==> src/rtl/multi_edge_detector.sv <==
// Per-channel synchronize / filter / edge-detect with sticky event flags.
// Optional debounce filter is enabled by defining MULTI_EDGE_DEBOUNCE_EN.
module multi_edge_detector #(
  parameter int CHANNELS        = 4,
  parameter int DEBOUNCE_CYCLES = 3
) (
  input  logic                clk,
  input  logic                reset,
  input  logic [CHANNELS-1:0] signal,
  input  logic [1:0]          mode,
  input  logic [CHANNELS-1:0] clear,
  output logic [CHANNELS-1:0] level,
  output logic [CHANNELS-1:0] outedge,
  output logic [CHANNELS-1:0] event_flags,
  output logic                any_event
);

  logic [CHANNELS-1:0] s1;
  logic [CHANNELS-1:0] s2;
  logic [CHANNELS-1:0] edge_q;
  logic [CHANNELS-1:0] level_nxt;
  logic [CHANNELS-1:0] edge_det;
  logic [1:0]          prime;
  logic                primed;
  logic                allow_rise;
  logic                allow_fall;

  assign primed     = prime[1];
  assign allow_rise = (mode == 2'b00) || (mode == 2'b10);
  assign allow_fall = (mode == 2'b01) || (mode == 2'b10);

`ifdef MULTI_EDGE_DEBOUNCE_EN
  localparam int CW = $clog2(DEBOUNCE_CYCLES + 1);

  logic [CHANNELS-1:0][CW-1:0] cnt;
  logic [CHANNELS-1:0][CW-1:0] cnt_nxt;

  always_comb begin
    level_nxt = level;
    cnt_nxt   = '0;
    for (int i = 0; i < CHANNELS; i++) begin
      if (!primed) begin
        level_nxt[i] = s1[i];
      end else if (s2[i] != level[i]) begin
        if (cnt[i] == CW'(DEBOUNCE_CYCLES - 1)) begin
          level_nxt[i] = s2[i];
        end else begin
          cnt_nxt[i] = cnt[i] + CW'(1);
        end
      end
    end
  end

  always_ff @(posedge clk) begin
    if (!reset) begin
      cnt <= '0;
    end else begin
      cnt <= cnt_nxt;
    end
  end
`else
  // While priming, level takes the value s2 is loading this edge, so the
  // filter is aligned with s2 by the time detection is enabled.
  always_comb begin
    level_nxt = primed ? s2 : s1;
  end
`endif

  always_comb begin
    edge_det = '0;
    if (primed) begin
      edge_det = (level_nxt ^ level) &
                 ((level_nxt & {CHANNELS{allow_rise}}) |
                  (~level_nxt & {CHANNELS{allow_fall}}));
    end
  end

  always_ff @(posedge clk) begin
    if (!reset) begin
      s1          <= '0;
      s2          <= '0;
      level       <= '0;
      edge_q      <= '0;
      outedge     <= '0;
      event_flags <= '0;
      any_event   <= 1'b0;
      prime       <= 2'd0;
    end else begin
      s1          <= signal;
      s2          <= s1;
      level       <= level_nxt;
      edge_q      <= edge_det;
      outedge     <= edge_q;
      // set wins over a coincident clear
      event_flags <= (event_flags & ~clear) | edge_q;
      any_event   <= |event_flags;
      if (!primed) begin
        prime <= prime + 2'd1;
      end
    end
  end

endmodule

==> config.mk <==
export PLATFORM = asap7
export DESIGN_NAME = multi_edge_detector
export DESIGN_NICKNAME = d
export VERILOG_FILES = /design/src/rtl/multi_edge_detector.sv
export SDC_FILE = /design/constraint.sdc
export NUM_CORES = 1
export LEC_CHECK = 0
export ABC_AREA = 1
export ABC_CLOCK_PERIOD_IN_PS = 115
export BUFFER_PORTS_ARGS = -buffer_cell BUFx2_ASAP7_75t_R
export CAP_MARGIN = 5
export CORE_ASPECT_RATIO = 1.2
export CORE_MARGIN = 2.5
export CORE_UTILIZATION = 40
export CORNER = BC
export CTS_CLUSTER_DIAMETER = 25
export DETAILED_ROUTE_END_ITERATION = 10
export SYNTH_ARGS = -nofsm -noshare
export SYNTH_HDL_FRONTEND = slang
export SYNTH_SLANG_ARGS = --single-unit
==> constraint.sdc <==
# times in ps, capacitances in fF
create_clock -name clk -period 115 [get_ports clk]
set_input_delay 11.5 -clock clk [delete_from_list [all_inputs] [get_ports clk]]
set_output_delay 11.5 -clock clk [all_outputs]
set_load 10 [all_outputs]
==> results_dict.tcl, run 1 <==
set metrics [dict create \
    finalInstanceArea_um2 22.9 \
    grt.m4_usage 0.0167 \
    share_of_the_yosys_chip_area_belonging_to_registers 0.498 \
    final_critical_path_setup_slack_ps -10.6 \
    largest_net_degree_at_the_start_of_global_routing 16 \
    gr_busiest_metal "M3" \
    finalHoldViolations 0 \
    clkTransAtPathRegs_ps 33 \
    area_share_of_the_leading_cell_type_in_the_synthesized_netlist 0.498 \
    post-synth-top-area-cell "DFFHQNx1_ASAP7_75t_R" \
    asyncSetResetFlopFracSynth 0 \
    core_area_um2 36.7 \
    insertedDiodeCount 0 \
    dr_total_vias 982 \
    via_per_inst 4.44 \
    drv.max_cap_violation_count 0 \
    crit_family "flip-flops" \
    violations "setup timing" \
    use_m3 0.0577 \
    dpl_cell_area_um2 19.1 \
    drv_slew 0 \
    grt-ovfl-total 0 \
    cts_inserted_buffers 3 \
    area_delta_synth_final_pct 45.2 \
    fp.dieH_um 11.9 \
    route.detailed.drc 0 \
    route.antenna.remaining_nets 0 \
    slew_headroom 0.897 \
    drt_pre_antenna_iters 2 \
    cts_sinks 27 \
    first_global_vias 1026 \
    yosys_register_bits 27 \
    cpMaxStageDelayCell "DFFHQNx1_ASAP7_75t_R" \
    cp_slowest_stage_delay_ps 45 \
    ctsHtreeMaxLevel 1 \
    detailedPlacementHpwl_um 210 \
    synth_ff_type "DFFHQNx1_ASAP7_75t_R" \
    wl_m3_um 126 \
    holdWs_ps 0.846 \
    detail_routed_net_length_per_standard_cell_um 1.19 \
    chipWidth_um 10.7 \
    power.density_nw_per_um2 37900 \
    cp-end-kind "register" \
    area_used_by_multi_input_combinational_logic_um2 6.28 \
    gr_usage_total 0.0274 \
    hold_path_class "input pin to register" \
    row_count 24 \
    netlist_cell_types 19 \
    run_status "complete, but fails checks" \
    critical_path.cell_chain "BUFx6f > NAND2x2 > OAI21x1 > INVx2 > NOR2x2 > NOR2x2" \
    wire_length_of_the_first_global_routing_pass_um 450 \
    worstPathArrival_ps 155 \
    regArea_um2 7.87 \
    num_io_pins 25 \
    fin_util 0.625 \
    cp_max_fo 8 \
    report.power.total_mw 0.871 \
    startpoint_class "register" \
    port-buffer-count 24 \
    synth.top_cells.by_area "DFFHQNx1_ASAP7_75t_R (50%), NOR2x1_ASAP7_75t_R (12%), NOR2x2_ASAP7_75t_R (4.6%)" \
    tritoncts_clock_tree "done" \
    irDropWorstVdd_mv 16.2 \
    timing.setup.critical_path_class "register to register" \
    floorplan.initialDensity 0.430 \
    post_route_cells_drive_above_1_share 0.514 \
    drtIter0Drc 12 \
    clock_latency_ps 37 \
    achievable-frequency_ghz 7.96 \
    worst-endpoint-required_ps 144 \
    detail_route.wirelength_um 262 \
    syn-cell-area_um2 15.8 \
    power.static_leakage_nw 15.3 \
    finalSetupViolations 16 \
    total_nets_final 186 \
    post_synth.cell_area_avg_um2 0.142 \
    wl_m4_um 25 \
    post_layout_nonfiller_instances 221 \
    fillers 192 \
    most_frequent_cells_in_the_layout "BUFx2_ASAP7_75t_R (29), DFFHQNx1_ASAP7_75t_R (27), BUFx3_ASAP7_75t_R (22)" \
    postSynthNetCount 123 \
    netlist_instances 111 \
    mostFrequentLayoutCell "BUFx2_ASAP7_75t_R" \
    place_congestion 0.447 \
    final.min_clock_period_ps 126 \
    finalClockSkew_ps 3.29 \
    final_min_period_over_clock_period 1.09 \
    die_footprint_um2 128 \
    grt.m2_usage 0.0511 \
    placed_cells 186 \
    drt-m2-wl_um 105 \
    clock_tree.root_cell "BUFx2_ASAP7_75t_R" \
    rsz0062_at_grt "true" \
    crit_path_buffers_inverters 2 \
    timing_worst_slew_pin_value_ps 32.9 \
    ctsLongestPathBuffers 2 \
    yosys_warnings 1 \
    cell_mode_on_critical_path "NOR2x2_ASAP7_75t_R" \
]
## sequential cells by signal, summed over array words and instances, names as in the netlist
name	count
any_event	1
edge_q	4
event_flags	4
level	4
outedge	4
prime	2
s1	4
s2	4
## through the flow
stage	TNS, ps	setup slack [ps]
final	-94.1	-10.6
after global routing	-199	-17.0
after CTS	-112	-11.1
after detailed placement	-43.1	-9.27
after global placement	-35.3	-8.12
after floorplan	-19.1	-6.99
## worst register-to-register path, stage delays in order (launching register included)
cell,delay [ps]
DFFHQNx1_ASAP7_75t_R,45
BUFx6f_ASAP7_75t_R,21
NAND2x2_ASAP7_75t_R,10
OAI21x1_ASAP7_75t_R,14
INVx2_ASAP7_75t_R,10
NOR2x2_ASAP7_75t_R,10
NOR2x2_ASAP7_75t_R,7
## logic make-up after synthesis
logic type,after synthesis,synth area share
AO/OA/AOI/OAI,14,0.0959
XOR/XNOR,2,0.0212
buffers and inverters,25,0.104
AND/OR/NAND/NOR,43,0.280
flip-flops,27,0.498
## repair_timing
action / CTS / global route
endpoints found under the setup margin: 19 / 21
hold endpoints to repair: 13 / 0
hold buffers: 15 / 0
cloned: 0 / 0
setup buffers: 11 / 5
resized for setup: 39 / 0
## final timing paths
| path | from | end | slack, ps | depth (start not counted) |
|---|---|---|---|---|
| setup / recovery | prime[1] | edge_q[2] | -11 | 6 |
| setup reg to reg | prime[1] | edge_q[2] | -11 | 6 |
| hold / removal | clear[1] | event_flags[1] | 0.8 | 4 |
| hold reg to reg | edge_q[2] | outedge[2] | 36 | 1 |
## synth_stat cells, types with 3 or more instances
master / instances
NOR2x2_ASAP7_75t_R: 5
AO21x1_ASAP7_75t_R: 4
OAI21x1_ASAP7_75t_R: 4
AND2x2_ASAP7_75t_R: 4
DFFHQNx1_ASAP7_75t_R: 27
AND3x1_ASAP7_75t_R: 3
INVx2_ASAP7_75t_R: 3
NOR2x1_ASAP7_75t_R: 21
INVx1_ASAP7_75t_R: 16
NAND2x2_ASAP7_75t_R: 4
NAND2x1_ASAP7_75t_R: 4
AOI21x1_ASAP7_75t_R: 6
## report_power, final
| group | switching, mW | internal [mW] | total [mW] |
|---|---|---|---|
| Combinational | 0.145 | 0.125 | 0.269 |
| Sequential | 0.0164 | 0.386 | 0.402 |
| Clock | 0.104 | 0.0950 | 0.199 |
| Total | 0.265 | 0.606 | 0.871 |
## final cells by class
type / instances / share of cell area
sequential: 27 / 0.343
clock buffer: 4 / 0.0197
inverter: 21 / 0.0470
tap: 48 / 0.0610
multi-input combinational: 59 / 0.274
timing repair buffer: 62 / 0.255
## routing by layer
metal / vias to the layer above / part of all wire
M5: 2 / 0.015
M1: 449 / -
M6: 0 / 0
M3: 33 / 0.48
M7: - / 0
M2: 488 / 0.40
M4: 10 / 0.095
Note: power is estimated with default switching activity, not from simulation.
==> inputs of run 2 (changes only) <==
--- a/config.mk
+++ b/config.mk
@@ -6,7 +6,7 @@
 export NUM_CORES = 1
 export LEC_CHECK = 0
 export ABC_AREA = 1
-export ABC_CLOCK_PERIOD_IN_PS = 115
+export ABC_CLOCK_PERIOD_IN_PS = 140
 export BUFFER_PORTS_ARGS = -buffer_cell BUFx2_ASAP7_75t_R
 export CAP_MARGIN = 5
 export CORE_ASPECT_RATIO = 1.2
==> constraint.sdc (replaced) <==
# times in ps, capacitances in fF
create_clock -name clk -period 140 [get_ports clk]
set_input_delay 14 -clock clk [delete_from_list [all_inputs] [get_ports clk]]
set_output_delay 14 -clock clk [all_outputs]
set_load 10 [all_outputs]
==> run 2 against run 1 <==
  * The flow now finishes without violations
  * Sequential power shrank 18%
  * Combinational power shrank 34%
  * Count of clock-buffer cells in the layout is the same
  * First-iteration DRC count grew 50%
  * Routed wire length shrank 4.6%
  * Critical path type is now register to output port
  * Register-to-register slack gained 26 ps
  * Sequential share of layout area grew 4.5 points
  * Via count shrank 7.0%
  * Worst setup slack gained 16 ps
  * Global-route usage shrank 0.11 points
  * Clock power shrank 38%
==> results_dict.tcl, run 2 (synthesized netlist as in run 1, its figures left out) <==
set metrics [dict create \
    run_status "finished, final reports clean" \
    drv_slew 0 \
    power.share.switching 0.327 \
    pwr-share-seq 0.525 \
    clock_latency_ps 37 \
    rsz0062_at_grt "false" \
    area_delta_synth_final_pct 28.4 \
    grt-ovfl-total 0 \
    pre_cts_ws_ps 13.5 \
    post_route_cells_drive_above_1_share 0.432 \
    route.antenna.remaining_nets 0 \
    most_frequent_cells_in_the_layout "BUFx2_ASAP7_75t_R (37), DFFHQNx1_ASAP7_75t_R (27), NOR2x1_ASAP7_75t_R (21)" \
    port-buffer-count 24 \
    dr_total_vias 913 \
    comb_power_share 0.281 \
    detail_route.wirelength_um 250 \
    num_io_pins 25 \
    core_area_um2 36.7 \
    startpoint_class "register" \
    finalClockSkew_ps 2.83 \
    total_nets_final 168 \
    route.detailed.drc 0 \
    via_per_inst 4.50 \
    chipWidth_um 10.7 \
    critical_path.cell_chain "INVx1 > BUFx2" \
    cp-end-kind "output port" \
    pwr-share-clk 0.195 \
    clock_tree.root_cell "BUFx2_ASAP7_75t_R" \
    mostFrequentLayoutCell "BUFx2_ASAP7_75t_R" \
    clkTransAtPathRegs_ps 32 \
    largest_net_degree_at_the_start_of_global_routing 15 \
    worst-endpoint-required_ps 126 \
    finalSetupViolations 0 \
    insertedDiodeCount 0 \
    drt_pre_antenna_iters 2 \
    internal_power_mw 0.424 \
    drtIter0Drc 18 \
    drv.max_cap_violation_count 0 \
    timing_worst_slew_pin_value_ps 36.3 \
    ctsHtreeMaxLevel 1 \
    cpMaxStageDelayCell "DFFHQNx1_ASAP7_75t_R" \
    power.static_leakage_nw 12.0 \
    final.min_clock_period_ps 135 \
    crit_path_buffers_inverters 2 \
    detail_routed_net_length_per_standard_cell_um 1.23 \
    tritoncts_clock_tree "done" \
    drt-m2-wl_um 90 \
    achievable-frequency_ghz 7.41 \
    power_switching_mw 0.207 \
    slew_headroom 0.887 \
    wl_m4_um 34 \
    ctsLongestPathBuffers 2 \
    hold_path_class "input pin to register" \
    power.density_nw_per_um2 31100 \
    gr_usage_total 0.0263 \
    detailedPlacementHpwl_um 205 \
    row_count 24 \
    wire_length_of_the_first_global_routing_pass_um 426 \
    timing.setup.tns_ps 0 \
    timing.setup.critical_path_class "register to output port" \
    cts_inserted_buffers 3 \
    crit_family "flip-flops" \
    cp_slowest_stage_delay_ps 48 \
    floorplan.initialDensity 0.430 \
    final_min_period_over_clock_period 0.964 \
    first_global_vias 955 \
    report.power.total_mw 0.631 \
    wl_m3_um 117 \
    place_congestion 0.448 \
    irDropWorstVdd_mv 10.4 \
    worstPathArrival_ps 121 \
    post_layout_nonfiller_instances 203 \
    final_critical_path_setup_slack_ps 4.99 \
    cts_sinks 27 \
    placed_cells 182 \
    die_footprint_um2 128 \
    cp_max_fo 3 \
    fp.dieH_um 11.9 \
    finalHoldViolations 0 \
    fillers 203 \
]
## run 2: area by class of cell
| class | count | area, um2 | area share |
|---|---|---|---|
| timing repair buffer | 44 | 3.43 | 0.169 |
| clock buffer | 4 | 0.292 | 0.0144 |
| multi-input combinational | 59 | 6.28 | 0.310 |
| tap | 48 | 1.40 | 0.0690 |
| sequential | 27 | 7.87 | 0.388 |
| inverter | 21 | 1.02 | 0.0503 |
## run 2: power by group through the flow
stage                     registers (mW)  logic, mW  clock network (mW)
after floorplan                    0.342      0.146                   0
after global placement             0.342      0.165                   0
after detailed placement           0.342      0.166                   0
after CTS                          0.331      0.174               0.125
after global routing               0.332      0.186               0.131
final                              0.331      0.177               0.123
## run 2: worst paths after layout
kind	startpoint	end	slack, ps	depth (start not counted)
hold / removal	clear[3]	event_flags[3]	3	4
setup / recovery	event_flags[3]	event_flags[3]	5	2
setup reg to reg	prime[1]	edge_q[2]	15	6
hold reg to reg	edge_q[2]	outedge[2]	36	1
## run 2: layer usage
| layer | vias up | track usage | share of wire |
|---|---|---|---|
| M1 | 413 | - | - |
| M4 | 11 | 0.0195 | 0.14 |
| M7 | - | 0 | 0 |
| M2 | 455 | 0.0449 | 0.36 |
| M5 | 0 | 0.00932 | 0.032 |
| M3 | 34 | 0.0546 | 0.47 |
| M6 | 0 | 0 | 0 |
## run 2: through the flow
| stage | util | cell area (um2) | hold slack, ps |
|---|---|---|---|
| floorplan | - | 15.8 | 16.2 |
| global placement | 0.508 | 18.6 | 27.9 |
| detailed placement | 0.508 | 18.6 | 28.0 |
| CTS | 0.540 | 19.8 | 0.244 |
| global route | 0.552 | 20.3 | 2.37 |
| finish | 0.552 | 20.3 | 2.94 |
## run 2: worst register-to-register path: cells and delay by family (launching register included)
family | cells | stage delay, ps
flops | 1 | 45
compound gates | 1 | 15
simple gates | 3 | 28
buf+inv | 2 | 31
## run 2: timing repair
| action | 4_1_cts | 5_1_grt |
|---|---|---|
| resized for setup | 1 | 3 |
| endpoints found under the hold margin | 8 | 1 |
| cloned | 0 | 0 |
| setup buffers | 0 | 4 |
| hold buffers | 12 | 1 |
| endpoints found under the setup margin | 1 | 5 |
==> inputs of run 3 (changes only) <==
--- a/config.mk
+++ b/config.mk
@@ -11,10 +11,11 @@
 export CAP_MARGIN = 5
 export CORE_ASPECT_RATIO = 1.2
 export CORE_MARGIN = 2.5
-export CORE_UTILIZATION = 40
+export CORE_UTILIZATION = 45
 export CORNER = BC
 export CTS_CLUSTER_DIAMETER = 25
 export DETAILED_ROUTE_END_ITERATION = 10
+export PLACE_DENSITY = 0.8
 export SYNTH_ARGS = -nofsm -noshare
 export SYNTH_HDL_FRONTEND = slang
 export SYNTH_SLANG_ARGS = --single-unit
==> run 3 against run 2 <==
  * Worst setup slack got worse by 0.49 ps
  * Sequential power about the same
  * Utilization grew 5.8 points
  * Sequential share of layout area grew 0.056 points
  * Critical path type unchanged
  * Critical endpoint is now event_flags[2]
==> results_dict.tcl, run 3 (synthesized netlist as in run 1, its figures left out) <==
set metrics [dict create \
    worstPathArrival_ps 122 \
    drt_pre_antenna_iters 4 \
    final.min_clock_period_ps 135 \
    detail_routed_net_length_per_standard_cell_um 1.29 \
    ctsLongestPathBuffers 2 \
    route.detailed.drc 0 \
    finalClockSkew_ps 3.11 \
    first_global_vias 932 \
    dr_total_vias 913 \
    port-buffer-count 24 \
    power.density_nw_per_um2 33200 \
    holdWs_ps 2.89 \
    tritoncts_clock_tree "done" \
    slew_headroom 0.887 \
    achievable-frequency_ghz 7.38 \
    clock_tree.root_cell "BUFx2_ASAP7_75t_R" \
    timing.setup.critical_path_class "register to output port" \
    cp_max_fo 3 \
    final_min_period_over_clock_period 0.968 \
    cpMaxStageDelayCell "DFFHQNx1_ASAP7_75t_R" \
    detailedPlacementHpwl_um 208 \
    cp_slowest_stage_delay_ps 47 \
    detail_route.wirelength_um 258 \
    row_count 23 \
    route.antenna.remaining_nets 0 \
    floorplan.initialDensity 0.476 \
    finalSetupViolations 0 \
    worst_r2r_startpoint "prime[1]" \
    drt-m2-wl_um 97 \
    place_congestion 0.449 \
    drv.max_cap_violation_count 0 \
    core_area_um2 33.2 \
    clock_latency_ps 37 \
    crit_path_buffers_inverters 2 \
    chipWidth_um 10.4 \
    irDropWorstVdd_mv 15.4 \
    via_per_inst 4.57 \
    setup.worst_path.start "event_flags[2]" \
    wire_length_of_the_first_global_routing_pass_um 420 \
    critical_path.cell_chain "INVx1 > BUFx2" \
    wl_m4_um 32 \
    finalHoldViolations 0 \
    timing_worst_slew_pin_value_ps 36.1 \
    fp.dieH_um 11.5 \
    num_io_pins 25 \
    gr_usage_total 0.0267 \
    regArea_um2 7.87 \
    cts_inserted_buffers 3 \
    hold_start "clear[1]" \
    fillers 179 \
    cp-end-kind "output port" \
    largest_net_degree_at_the_start_of_global_routing 16 \
    crit_family "flip-flops" \
    area_delta_synth_final_pct 28.2 \
    grt-ovfl-total 0 \
    worst-endpoint-required_ps 126 \
    post_route_cells_drive_above_1_share 0.429 \
    cts_sinks 27 \
    insertedDiodeCount 0 \
    drv_slew 0 \
    power.static_leakage_nw 11.9 \
    ctsHtreeMaxLevel 1 \
    area_used_by_multi_input_combinational_logic_um2 6.28 \
    hold_path_class "input pin to register" \
    die_footprint_um2 120 \
    clkTransAtPathRegs_ps 33 \
    run_status "finished, final reports clean" \
    drtIter0Drc 22 \
    startpoint_class "register" \
    mostFrequentLayoutCell "BUFx2_ASAP7_75t_R" \
    wl_m3_um 125 \
    most_frequent_cells_in_the_layout "BUFx2_ASAP7_75t_R (37), DFFHQNx1_ASAP7_75t_R (27), NOR2x1_ASAP7_75t_R (21)" \
    report.power.total_mw 0.673 \
    total_nets_final 167 \
]
==> run 3: cell count changes in the layout (fill, tap and decap cells not counted), sizes merged <==
cell,previous run,this run
BUF,48,47
==> run 3: worst register-to-register path, stage delays in order, from the launching register on <==
cell and delay [ps]:
DFFHQNx1_ASAP7_75t_R 43, BUFx3_ASAP7_75t_R 22, NAND2x2_ASAP7_75t_R 12, OAI21x1_ASAP7_75t_R 15, INVx2_ASAP7_75t_R 10, NOR2x2_ASAP7_75t_R 10
NOR2x2_ASAP7_75t_R 7
==> run 3: what timing repair did <==
action,4_1_cts,5_1_grt
hold buffers,13,0
gates resized for setup,0,4
endpoints found under the setup margin,0,5
hold endpoints to repair,13,0
setup buffers,0,2
==> run 3: final cells by class <==
cell class / count / area share
tap: 46 / 0.0662
sequential: 27 / 0.388
multi-input combinational: 59 / 0.310
clock buffer: 4 / 0.0223
timing repair buffer: 43 / 0.163
inverter: 21 / 0.0504
==> run 3: metrics by stage <==
| step | cells | util | area [um2] | setup slack [ps] | TNS, ps |
|---|---|---|---|---|---|
| after floorplan | 111 | - | 15.8 | 15.5 | 0 |
| after global placement | 181 | 0.561 | 18.6 | 16.4 | 0 |
| after detailed placement | 181 | 0.561 | 18.6 | 14.4 | 0 |
| after CTS | 198 | 0.603 | 20.0 | 0.0232 | 0 |
| after global routing | 200 | 0.610 | 20.3 | -0.978 | -0.978 |
| final | 200 | 0.610 | 20.3 | 4.50 | 0 |
==> run 3: worst paths after layout <==
kind / to / slack [ps] / cells past startpoint
worst max-delay path: event_flags[2] / 5 / 2
worst min-delay path: event_flags[1] / 3 / 4
worst max register to register: edge_q[2] / 16 / 6
worst min register to register: outedge[2] / 37 / 1
==> run 3: routing by layer <==
layer	up-vias	GRT usage	share of wire
M3	39	0.0541	0.48
M4	6	0.0203	0.12
M6	0	0	0
M5	0	0.00430	0.0078
M7	-	0	0
M2	457	0.0511	0.38
M1	411	-	-
==> run 3: power by group <==
group	total (mW)	switching, mW	internal, mW	leakage [nW]
sequential	0.330	0.0132	0.317	4.39
combinational	0.177	0.110	0.0673	7.11
clock	0.165	0.0872	0.0782	0.359
